==> src/rtl/exc_ctrl_if.sv <==
// Pipeline-to-CP0 bundle: M-stage mtc0/mfc0 access, exception inputs and redirect outputs.
interface exc_ctrl_if;
    logic        en;
    logic [4:0]  addr;
    logic [31:0] wdata;
    logic [31:0] rdata;
    logic [31:0] M_PC;
    logic        M_BD;
    logic [4:0]  M_ExcCode;
    logic        M_eret;
    logic [5:0]  HWInt;
    logic        Req;
    logic [31:0] EPC;

    modport master (
        output en, addr, wdata, M_PC, M_BD, M_ExcCode, M_eret, HWInt,
        input  rdata, Req, EPC
    );

    modport slave (
        input  en, addr, wdata, M_PC, M_BD, M_ExcCode, M_eret, HWInt,
        output rdata, Req, EPC
    );
endinterface

==> src/rtl/exc_ctrl.sv <==
// CP0 exception/interrupt controller: SR, Cause, EPC, PRId and the M-stage redirect request.
// The handler entry (0x0000_4180) lives in the PC block, not here.
module exc_ctrl #(
    parameter logic [31:0] PRID_VAL = 32'h0011_5151
) (
    input  logic      clk,
    input  logic      reset,
    exc_ctrl_if.slave bus
);

    logic [5:0]  im_q, im_d;
    logic        exl_q, exl_d;
    logic        ie_q, ie_d;
    logic        bd_q, bd_d;
    logic [5:0]  ip_q, ip_d;
    logic [4:0]  exccode_q, exccode_d;
    logic [31:0] epc_q, epc_d;

    logic int_req, exc_req, req;

    always_comb begin
        int_req = ie_q & ~exl_q & (|(bus.HWInt & im_q));
        exc_req = ~exl_q & (bus.M_ExcCode != 5'd0);
        // Held low during reset so the PC block never redirects while state is clearing.
        req     = reset & (int_req | exc_req);
    end

    always_comb begin
        im_d      = im_q;
        exl_d     = exl_q;
        ie_d      = ie_q;
        bd_d      = bd_q;
        exccode_d = exccode_q;
        epc_d     = epc_q;
        ip_d      = bus.HWInt;

        if (req) begin
            // The M instruction is cancelled, so any mtc0 it carries is dropped.
            exl_d     = 1'b1;
            bd_d      = bus.M_BD;
            exccode_d = int_req ? 5'd0 : bus.M_ExcCode;
            epc_d     = bus.M_BD ? (bus.M_PC - 32'd4) : bus.M_PC;
        end else begin
            if (bus.en) begin
                case (bus.addr)
                    5'd12: begin
                        im_d  = bus.wdata[15:10];
                        exl_d = bus.wdata[1];
                        ie_d  = bus.wdata[0];
                    end
                    5'd14:   epc_d = bus.wdata;
                    default: ;
                endcase
            end
            // eret after the write so it wins on EXL.
            if (bus.M_eret) begin
                exl_d = 1'b0;
            end
        end
    end

    always_ff @(posedge clk or negedge reset) begin
        if (!reset) begin
            im_q      <= 6'd0;
            exl_q     <= 1'b0;
            ie_q      <= 1'b0;
            bd_q      <= 1'b0;
            ip_q      <= 6'd0;
            exccode_q <= 5'd0;
            epc_q     <= 32'd0;
        end else begin
            im_q      <= im_d;
            exl_q     <= exl_d;
            ie_q      <= ie_d;
            bd_q      <= bd_d;
            ip_q      <= ip_d;
            exccode_q <= exccode_d;
            epc_q     <= epc_d;
        end
    end

    always_comb begin
        case (bus.addr)
            5'd12:   bus.rdata = {16'd0, im_q, 8'd0, exl_q, ie_q};
            5'd13:   bus.rdata = {bd_q, 15'd0, ip_q, 3'd0, exccode_q, 2'd0};
            5'd14:   bus.rdata = epc_q;
            5'd15:   bus.rdata = PRID_VAL;
            default: bus.rdata = 32'd0;
        endcase
    end

    assign bus.Req = req;
    assign bus.EPC = epc_q;

endmodule

==> src/flat_wrapper.sv <==
// flat-port wrapper written by rule: the top's interface ports become plain ports
module exc_ctrl_flat 
#(
    parameter logic [31:0] PRID_VAL = 32'h0011_5151
)
  (clk, reset, bus_en, bus_addr, bus_wdata, bus_M_PC, bus_M_BD, bus_M_ExcCode, bus_M_eret, bus_HWInt, bus_rdata, bus_Req, bus_EPC);
  exc_ctrl_if bus_i ();
  input  logic clk;
  input  logic reset;
  input wire logic [$bits(bus_i.en)-1:0] bus_en;
  input wire logic [$bits(bus_i.addr)-1:0] bus_addr;
  input wire logic [$bits(bus_i.wdata)-1:0] bus_wdata;
  input wire logic [$bits(bus_i.M_PC)-1:0] bus_M_PC;
  input wire logic [$bits(bus_i.M_BD)-1:0] bus_M_BD;
  input wire logic [$bits(bus_i.M_ExcCode)-1:0] bus_M_ExcCode;
  input wire logic [$bits(bus_i.M_eret)-1:0] bus_M_eret;
  input wire logic [$bits(bus_i.HWInt)-1:0] bus_HWInt;
  output wire logic [$bits(bus_i.rdata)-1:0] bus_rdata;
  output wire logic [$bits(bus_i.Req)-1:0] bus_Req;
  output wire logic [$bits(bus_i.EPC)-1:0] bus_EPC;
  assign bus_i.en = bus_en;
  assign bus_i.addr = bus_addr;
  assign bus_i.wdata = bus_wdata;
  assign bus_i.M_PC = bus_M_PC;
  assign bus_i.M_BD = bus_M_BD;
  assign bus_i.M_ExcCode = bus_M_ExcCode;
  assign bus_i.M_eret = bus_M_eret;
  assign bus_i.HWInt = bus_HWInt;
  assign bus_rdata = bus_i.rdata;
  assign bus_Req = bus_i.Req;
  assign bus_EPC = bus_i.EPC;
  exc_ctrl #(.PRID_VAL(PRID_VAL)) u_core (.clk(clk), .reset(reset), .bus(bus_i));
endmodule
==> config.mk <==
export PLATFORM = asap7
export DESIGN_NAME = exc_ctrl_flat
export DESIGN_NICKNAME = d
export VERILOG_FILES = /design/src/rtl/exc_ctrl_if.sv /design/src/rtl/exc_ctrl.sv /design/src/flat_wrapper.sv
export SDC_FILE = /design/constraint.sdc
export NUM_CORES = 1
export LEC_CHECK = 0
export CORE_ASPECT_RATIO = 0.9
export CORE_UTILIZATION = 69
export CORNER = WC
export DETAILED_ROUTE_END_ITERATION = 7
export DONT_BUFFER_PORTS = 1
export PLACE_DENSITY = 0.84
export SYNTH_ARGS = -nofsm -noshare
export SYNTH_HDL_FRONTEND = slang
export SYNTH_SLANG_ARGS = --single-unit
==> constraint.sdc <==
# times in ps, capacitances in fF
create_clock -name clk -period 1050 [get_ports clk]
set_clock_uncertainty 5 [all_clocks]
set_input_delay 210 -clock clk [delete_from_list [all_inputs] [get_ports clk]]
set_output_delay 210 -clock clk [all_outputs]
set_load 1 [all_outputs]
==> flow_summary.ini, run 1 <==
[run_status]
outcome = finished clean

[clocking]
cts_max_level = 2
path_clk_slew_ps = 87
postCtsSetupRepairBufs = 0
cts_root_buf = BUFx2
tritoncts = done
clk_latency_ps = 95
cts_resized = 0
ctsHoldBuffers = 0
clk_path_buf_depth = 2
cts.sink_count = 52
cts_made_buffers = 5

[finish]
fin_area_um2 = 63.3
stdcell_count = 562
area_growth_syn_to_layout_pct = 4.30
layout-drive-gt1-share = 0.275
fillers = 445
final_core_util = 0.746
layout.nets = 582
diodes = 0

[yosys]
avgSynthCellArea_um2 = 0.130
synth_seq_cells = 52
synth-main-ff-cell = DFFASRHQNx1
synthArstFlopShare = 1.00
synth_seq_area_share = 0.325
ys_types = 36
yosysWarnings = 1
syn_inst = 468
syn_area_um2 = 60.7

[die]
ios = 150
start_util = 0.715
dieArea_um2 = 130
dieWidth_um = 11.9
coreArea_um2 = 84.9
rows = 32
die_h_um = 10.9

[worst_setup_path]
critPathMaxStageDelay_ps = 161
criticalPathCategory = reg -> out
startpoint = u_core.exl_q
path_buf_inv = 1
cpMostUsedCell = AND2x2
rr_startpoint = u_core.exl_q
slowest_stage = DFFASRHQNx1
crit_fanout = 14
cp.required_ps = 835
arrival_ps = 547
cp_top_family = simple AND/OR/NAND/NOR gates
worstSetupStartpointType = register
critPathCaptureType = output pin
path_cells = AND2x2, NAND2x1, AND2x2, INVx1

[drt]
postRouteAntennaNets = 0
vias = 4603
wl_per_cell_um = 2.59
drt-pass1-iter-count = 5
drtIter0Drc = 162
route.detailed.drc = 0
viasPerCell = 8.19
wl_um = 1460

[global_routing]
grt_usage = 0.134
overflow = 0
grt_max_degree = 56
grt_pass1_wl_um = 2200
grt_pass1_vias = 4338

[placed_design]
port_buffers = 0
placed_area_um2 = 62.4
hpwl_um = 1130
place_inst = 554
gp_congestion = 0.573

[power]
vdd_ir_drop_max_mv = 1.08
power_w = 0.000194
p_leak_nw = 580
p_per_area_nw_per_um2 = 3070

[sta]
rsz0062_at_grt = no
fin_crit_ps = 762
period_share = 0.726
final_hold_viol_count = 0
report.final.slew_viol_count = 0
fmax_ghz = 1.31
worst_slew_pin_slew_ps = 247
slew_headroom = 0.229
tns_ps = 0
setup_viol = 0

[run]
max_cap_viol_count = 0

[worst_hold_path]
hold_class = in -> async
worst register-to-register path, stage delays in order, from the launching register on:
cell         delay [ps]
DFFASRHQNx1         161
AND2x2               62
NAND2x1              84
AND2x2               64
BUFx2               111
OA31x2               92
where the power goes:
part	internal, W	switching [W]
logic	0.0000424	0.0000414
registers	0.0000724	0.0000152
clock network	0.00000575	0.0000166
placed cells by master (no fill, tap or decap), types with 5 or more instances in the layout:
| master | n |
|---|---|
| INVx1 | 62 |
| AO21x1 | 11 |
| NAND2x1 | 20 |
| OR4x2 | 8 |
| XNOR2x1 | 9 |
| OA21x2 | 38 |
| OR4x1 | 45 |
| OR5x1 | 7 |
| OAI22x1 | 8 |
| TIEHIx1 | 52 |
| NOR3x1 | 7 |
| AOI21x1 | 20 |
| AND4x1 | 7 |
| NOR2x1 | 22 |
| DFFASRHQNx1 | 52 |
| AND2x2 | 38 |
| AND3x1 | 9 |
| XNOR2x2 | 5 |
| OA31x2 | 10 |
| OR2x2 | 7 |
| OR3x1 | 16 |
| BUFx2 | 8 |
| OA211x2 | 7 |
through the flow:
| stage | hold slack [ps] | worst slack [ps] |
|---|---|---|
| 2_1_floorplan | 101 | 385 |
| 3_3_place_gp | 106 | 298 |
| 3_5_place_dp | 106 | 295 |
| 4_1_cts | 63.4 | 294 |
| 5_1_grt | 59.8 | 277 |
| 6_report | 64.8 | 288 |
final timing paths:
kind,endpoint,slack [ps],cells past startpoint
min reg2reg,u_core.bus.EPC[8],106,2
max in group asynchronous,u_core.exccode_q[1],938,0
min,u_core.bus.EPC[26],65,0
max,bus_Req,288,4
min in group clk,u_core.ip_q[5],67,0
max reg2reg,u_core.bus.EPC[27],442,5
state kept, by name, indices dropped and copies added (netlist names):
name              flops
u_core.bus.EPC       32
u_core.exccode_q      5
u_core.im_q           6
u_core.bd_q           1
u_core.exl_q          1
u_core.ie_q           1
u_core.ip_q           6
final cells by class:
cell class,instances,area [µm²],share of cell area
clock buffer,5,0.365,0.00576
clock inverter,3,0.539,0.00852
inverter,62,2.71,0.0428
multi-input combinational,320,35.5,0.561
sequential,52,19.7,0.311
tap,64,1.87,0.0295
tie,52,2.27,0.0359
timing repair buffer,4,0.335,0.00530
synth_stat cells, types with 3 or more instances:
cell type	number	area, µm²
INVx1	62	2.71
OAI22x1	8	1.17
OA21x2	38	3.88
AO21x1	11	0.962
BUFx3	4	0.350
NOR2x1	22	1.92
BUFx2	24	1.75
DFFASRHQNx1	52	19.7
OA222x2	4	0.700
NOR3x1	7	1.12
AND3x1	9	0.787
XNOR2x1	9	1.57
XNOR2x2	5	0.802
OR3x1	16	1.40
AOI22x1	4	0.583
OR4x1	45	4.59
AOI21x1	20	2.33
XOR2x2	4	0.642
NAND2x1	20	1.75
OR2x2	7	0.612
OR4x2	8	0.933
OA31x2	10	2.19
OA211x2	7	0.816
OR5x1	7	0.816
OR5x2	3	0.394
OAI21x1	4	0.467
AND4x1	7	0.714
AO22x1	3	0.394
AND2x2	38	3.32
layer usage:
metal | global-route usage | up-vias | share of wire | wire length, µm
M4 | 0.0696 | 93 | 0.21 | 309
M5 | 0.0511 | 2 | 0.066 | 96
M6 | 0 | 0 | 0 | 0
M7 | 0 | - | 0 | 0
M1 | - | 1642 | - | -
M3 | 0.240 | 522 | 0.43 | 629
M2 | 0.305 | 2344 | 0.29 | 422
cells by family after synthesis:
kind of cell / Yosys count / synth area share
simple gates: 192 / 0.309
other cells: 1 / 0.000721
xor+xnor: 18 / 0.0497
buf+inv: 95 / 0.0896
flops: 52 / 0.325
compound gates: 110 / 0.226
No activity file was read; power rests on OpenSTA's default activity.
==> run 2: changes to the inputs <==
--- a/config.mk
+++ b/config.mk
@@ -6,11 +6,11 @@
 export NUM_CORES = 1
 export LEC_CHECK = 0
 export CORE_ASPECT_RATIO = 0.9
-export CORE_UTILIZATION = 69
+export CORE_UTILIZATION = 58
 export CORNER = WC
 export DETAILED_ROUTE_END_ITERATION = 7
 export DONT_BUFFER_PORTS = 1
-export PLACE_DENSITY = 0.84
+export PLACE_DENSITY = 0.75
 export SYNTH_ARGS = -nofsm -noshare
 export SYNTH_HDL_FRONTEND = slang
 export SYNTH_SLANG_ARGS = --single-unit
==> constraint.sdc (replaced) <==
# times in ps, capacitances in fF
create_clock -name clk -period 680 [get_ports clk]
set_clock_uncertainty 5 [all_clocks]
set_input_delay 136 -clock clk [delete_from_list [all_inputs] [get_ports clk]]
set_output_delay 136 -clock clk [all_outputs]
set_load 1 [all_outputs]
==> flow_summary.ini, run 2 (synthesis gave the netlist of run 1 again) <==
[run_status]
outcome = finished clean

[sta]
tns_ps = 0
period_share = 0.928
report.final.slew_viol_count = 0
timing.hold.ws_ps = 5.88
final_hold_viol_count = 0
slew_headroom = 0.260
fmax_ghz = 1.58
setup_viol = 0
worst_slew_pin_slew_ps = 237
rsz0062_at_grt = no
fin_crit_ps = 631

[worst_setup_path]
critPathCaptureType = output pin
criticalPathCategory = reg -> out
crit_fanout = 21
cp.required_ps = 539
worstSetupStartpointType = register
arrival_ps = 490

[die]
dieWidth_um = 12.8
coreArea_um2 = 102
rows = 35
dieArea_um2 = 150
die_h_um = 11.7
start_util = 0.598
ios = 150

[global_routing]
overflow = 0
grt_max_degree = 56
grt_pass1_vias = 4293
grt_pass1_wl_um = 2280
grt_usage = 0.119

[drt]
drtIter0Drc = 162
m4_length_um = 231
wl_m2_um = 509
wl_m3_um = 656
wl_um = 1490
routed.top_layer = M5
postRouteAntennaNets = 0
vias = 4631
wl_per_cell_um = 2.60
drt-pass1-iter-count = 4
viasPerCell = 8.07
route.detailed.drc = 0

[finish]
layout.nets = 588
area_growth_syn_to_layout_pct = 5.64
layout_commonest_cell = INVx1
diodes = 0
final_cell_mix = INVx1, DFFASRHQNx1, TIEHIx1
layout-drive-gt1-share = 0.284
largest_reg_flops = 32
final_core_util = 0.631
fin_area_um2 = 64.1

[clocking]
clk_path_buf_depth = 2
cts_made_buffers = 5
tritoncts = done
path_clk_slew_ps = 49
cts_max_level = 2
cts_root_buf = BUFx4
cts.sink_count = 52
clk_latency_ps = 87

[placed_design]
gp_congestion = 0.576
hpwl_um = 1160
port_buffers = 0
placed_area_um2 = 62.9

[power]
p_leak_nw = 592
power_w = 0.000307
p_per_area_nw_per_um2 = 4790
vdd_ir_drop_max_mv = 1.58

[run]
max_cap_viol_count = 0

[worst_hold_path]
hold_class = in -> async
run 2: cell count changes in the layout (fill, tap and decap cells not counted), sizes merged:
cell	delta
BUF	+7
INV	-1
run 2: final cells by class:
cell class / count / area (µm²)
clock inverter: 2 / 0.408
tie: 52 / 2.27
inverter: 62 / 2.71
multi-input combinational: 320 / 35.5
sequential: 52 / 19.7
tap: 70 / 2.04
clock buffer: 6 / 0.714
fill: 587 / 37.4
timing repair buffer: 10 / 0.758
run 2: layer usage:
metal / vias up / GRT usage
M7: - / 0
M6: 0 / 0
M5: 0 / 0.0393
M4: 93 / 0.0539
M3: 441 / 0.223
M2: 2441 / 0.269
M1: 1656 / -
run 2: report_power, final:
group          internal [W]  leakage [nW]  switching [W]   total, W
registers          0.000112           134      0.0000218   0.000134
clock network     0.0000169          15.8      0.0000251  0.0000420
logic             0.0000663           442      0.0000646   0.000131
total              0.000195           592       0.000112   0.000307
run 2: final timing paths:
check	cells after the start	from	slack, ps	to
setup / recovery	5	u_core.ie_q	49	bus_Req
hold / removal	0	reset	6	u_core.bus.EPC[30]
setup reg to reg	7	u_core.ie_q	142	u_core.bd_q
hold reg to reg	2	u_core.bus.EPC[8]	110	u_core.bus.EPC[8]
max in group asynchronous	0	reset	625	u_core.bus.EPC[25]
min in group clk	0	bus_HWInt[5]	7	u_core.ip_q[5]
run 2: repair_timing:
item,4_1_cts,5_1_grt
setup buffers,0,0
resized for setup,0,0
hold buffers,0,1
hold endpoints to repair,0,1
run 2: critical path, stage by stage, from the launching register on:
cell	delay, ps
DFFASRHQNx1	103
INVx1	38
NAND3x1	30
AO31x2	82
AND2x2	100
INVx1	45
run 2: metrics by stage:
stage | setup WS (ps) | cells
detailed placement | 130 | 565
finish | 48.6 | 574
global route | 31.9 | 574
CTS | 51.3 | 573
global placement | 142 | 565
floorplan | 163 | 519
==> run 3: changes to the inputs <==
==> constraint.sdc (replaced) <==
# times in ps, capacitances in fF
create_clock -name clk -period 680 [get_ports clk]
set_clock_uncertainty 5 [all_clocks]
set_input_delay 102 -clock clk [delete_from_list [all_inputs] [get_ports clk]]
set_output_delay 102 -clock clk [all_outputs]
set_load 1 [all_outputs]
==> flow_summary.ini, run 3 (synthesis gave the netlist of run 1 again) <==
[run_status]
outcome = finished clean

[sta]
fin_crit_ps = 601
period_share = 0.884
tns_ps = 0
fin_ws_ps = 79.0
final_hold_viol_count = 0
worst_slew_pin_slew_ps = 237
timing.hold.ws_ps = 5.78
report.final.slew_viol_count = 0
rsz0062_at_grt = no
fmax_ghz = 1.66
setup_viol = 0
slew_headroom = 0.260

[clocking]
cts_root_buf = BUFx4
cts_made_buffers = 5
cts.sink_count = 52
clk_latency_ps = 88
cts_max_level = 2
ctsHoldBuffers = 7
path_clk_slew_ps = 50
clk_path_buf_depth = 2
tritoncts = done
postCtsSetupRepairBufs = 0

[finish]
area_growth_syn_to_layout_pct = 6.99
stdcell_count = 585
diodes = 0
layout.nets = 599
final_cell_mix = INVx1, DFFASRHQNx1, TIEHIx1
fillers = 595
layout-drive-gt1-share = 0.299
layout_commonest_cell = INVx1
largest_reg_flops = 32

[die]
rows = 35
die_h_um = 11.7
ios = 150
coreArea_um2 = 102
start_util = 0.598
dieWidth_um = 12.8
dieArea_um2 = 150

[worst_setup_path]
crit_fanout = 14
path_cells = NAND3x1, AO31x2, AND2x2, INVx1
cp.required_ps = 573
critPathCaptureType = output pin
slowest_stage = DFFASRHQNx1
criticalPathCategory = reg -> out
critPathMaxStageDelay_ps = 152
worstSetupStartpointType = register
arrival_ps = 494

[global_routing]
grt_pass1_vias = 4350
grt_max_degree = 53
overflow = 0
grt_pass1_wl_um = 2270
grt_usage = 0.118

[drt]
drt-pass1-iter-count = 5
route.detailed.drc = 0
postRouteAntennaNets = 0
wl_per_cell_um = 2.53
vias = 4749
drtIter0Drc = 140
wl_um = 1480
viasPerCell = 8.12

[placed_design]
place_inst = 562
hpwl_um = 1130
dp_slack_ps = 128
gp_congestion = 0.588
port_buffers = 0

[power]
netSwitchingPower_w = 0.000113
p_leak_nw = 602
power.share.clock = 0.127
p_int_w = 0.000192
vdd_ir_drop_max_mv = 1.81
pwr-share-seq = 0.442
p_per_area_nw_per_um2 = 4690
switching_share = 0.369
p_comb_frac = 0.431

[run]
max_cap_viol_count = 0

[worst_hold_path]
hold_class = in -> async
==> run 3: final timing paths <==
| path | end | cells after the start | slack [ps] | from |
|---|---|---|---|---|
| setup reg to reg | u_core.bus.EPC[20] | 5 | 114 | u_core.exl_q |
| hold reg to reg | u_core.bus.EPC[8] | 2 | 106 | u_core.bus.EPC[8] |
| setup / recovery | bus_Req | 4 | 79 | u_core.exl_q |
| max in group asynchronous | u_core.bus.EPC[21] | 1 | 611 | reset |
| hold / removal | u_core.bus.EPC[26] | 1 | 6 | reset |
| min in group clk | u_core.exl_q | 2 | 16 | bus_M_eret |
==> run 3: worst max-delay path, delay by kind of cell (launching register included) <==
kind            cells  cell delay, ps
compound gates      1              81
flops               1             152
buf+inv             1              76
simple gates        2              94
==> run 3: final cells by class <==
| cell class | instances | area (µm²) | share of cell area |
|---|---|---|---|
| Clock inverter | 3 | 0.539 | 0.00831 |
| Sequential cell | 52 | 19.7 | 0.304 |
| Clock buffer | 5 | 0.510 | 0.00786 |
| Inverter | 62 | 2.71 | 0.0418 |
| Tap cell | 70 | 2.04 | 0.0314 |
| Multi-Input combinational cell | 320 | 35.5 | 0.547 |
| Tie cell | 52 | 2.27 | 0.0350 |
| Timing Repair Buffer | 21 | 1.65 | 0.0254 |
==> run 3: routing by layer <==
layer | routed length [µm] | vias up | GRT usage
M7 | 0 | - | 0
M5 | 106 | 0 | 0.0460
M3 | 624 | 474 | 0.211
M1 | - | 1679 | -
M2 | 488 | 2506 | 0.274
M6 | 0 | 0 | 0
M4 | 260 | 90 | 0.0582
==> run 3: per-stage QoR <==
step,instance area [µm²],power [W],util
global placement,62.7,0.000264,0.617
detailed placement,62.7,0.000266,0.617
CTS,64.4,0.000305,0.634
global route,64.9,0.000317,0.639
floorplan,62.9,0.000253,-
finish,64.9,0.000305,0.639
==> run 3: power by group through the flow <==
stage	Combinational, W	Clock, W	Sequential [W]
3_5_place_dp	0.000129	0	0.000137
5_1_grt	0.000139	0.0000413	0.000137
3_3_place_gp	0.000128	0	0.000136
6_report	0.000131	0.0000386	0.000135
2_1_floorplan	0.000122	0	0.000132
4_1_cts	0.000131	0.0000389	0.000135
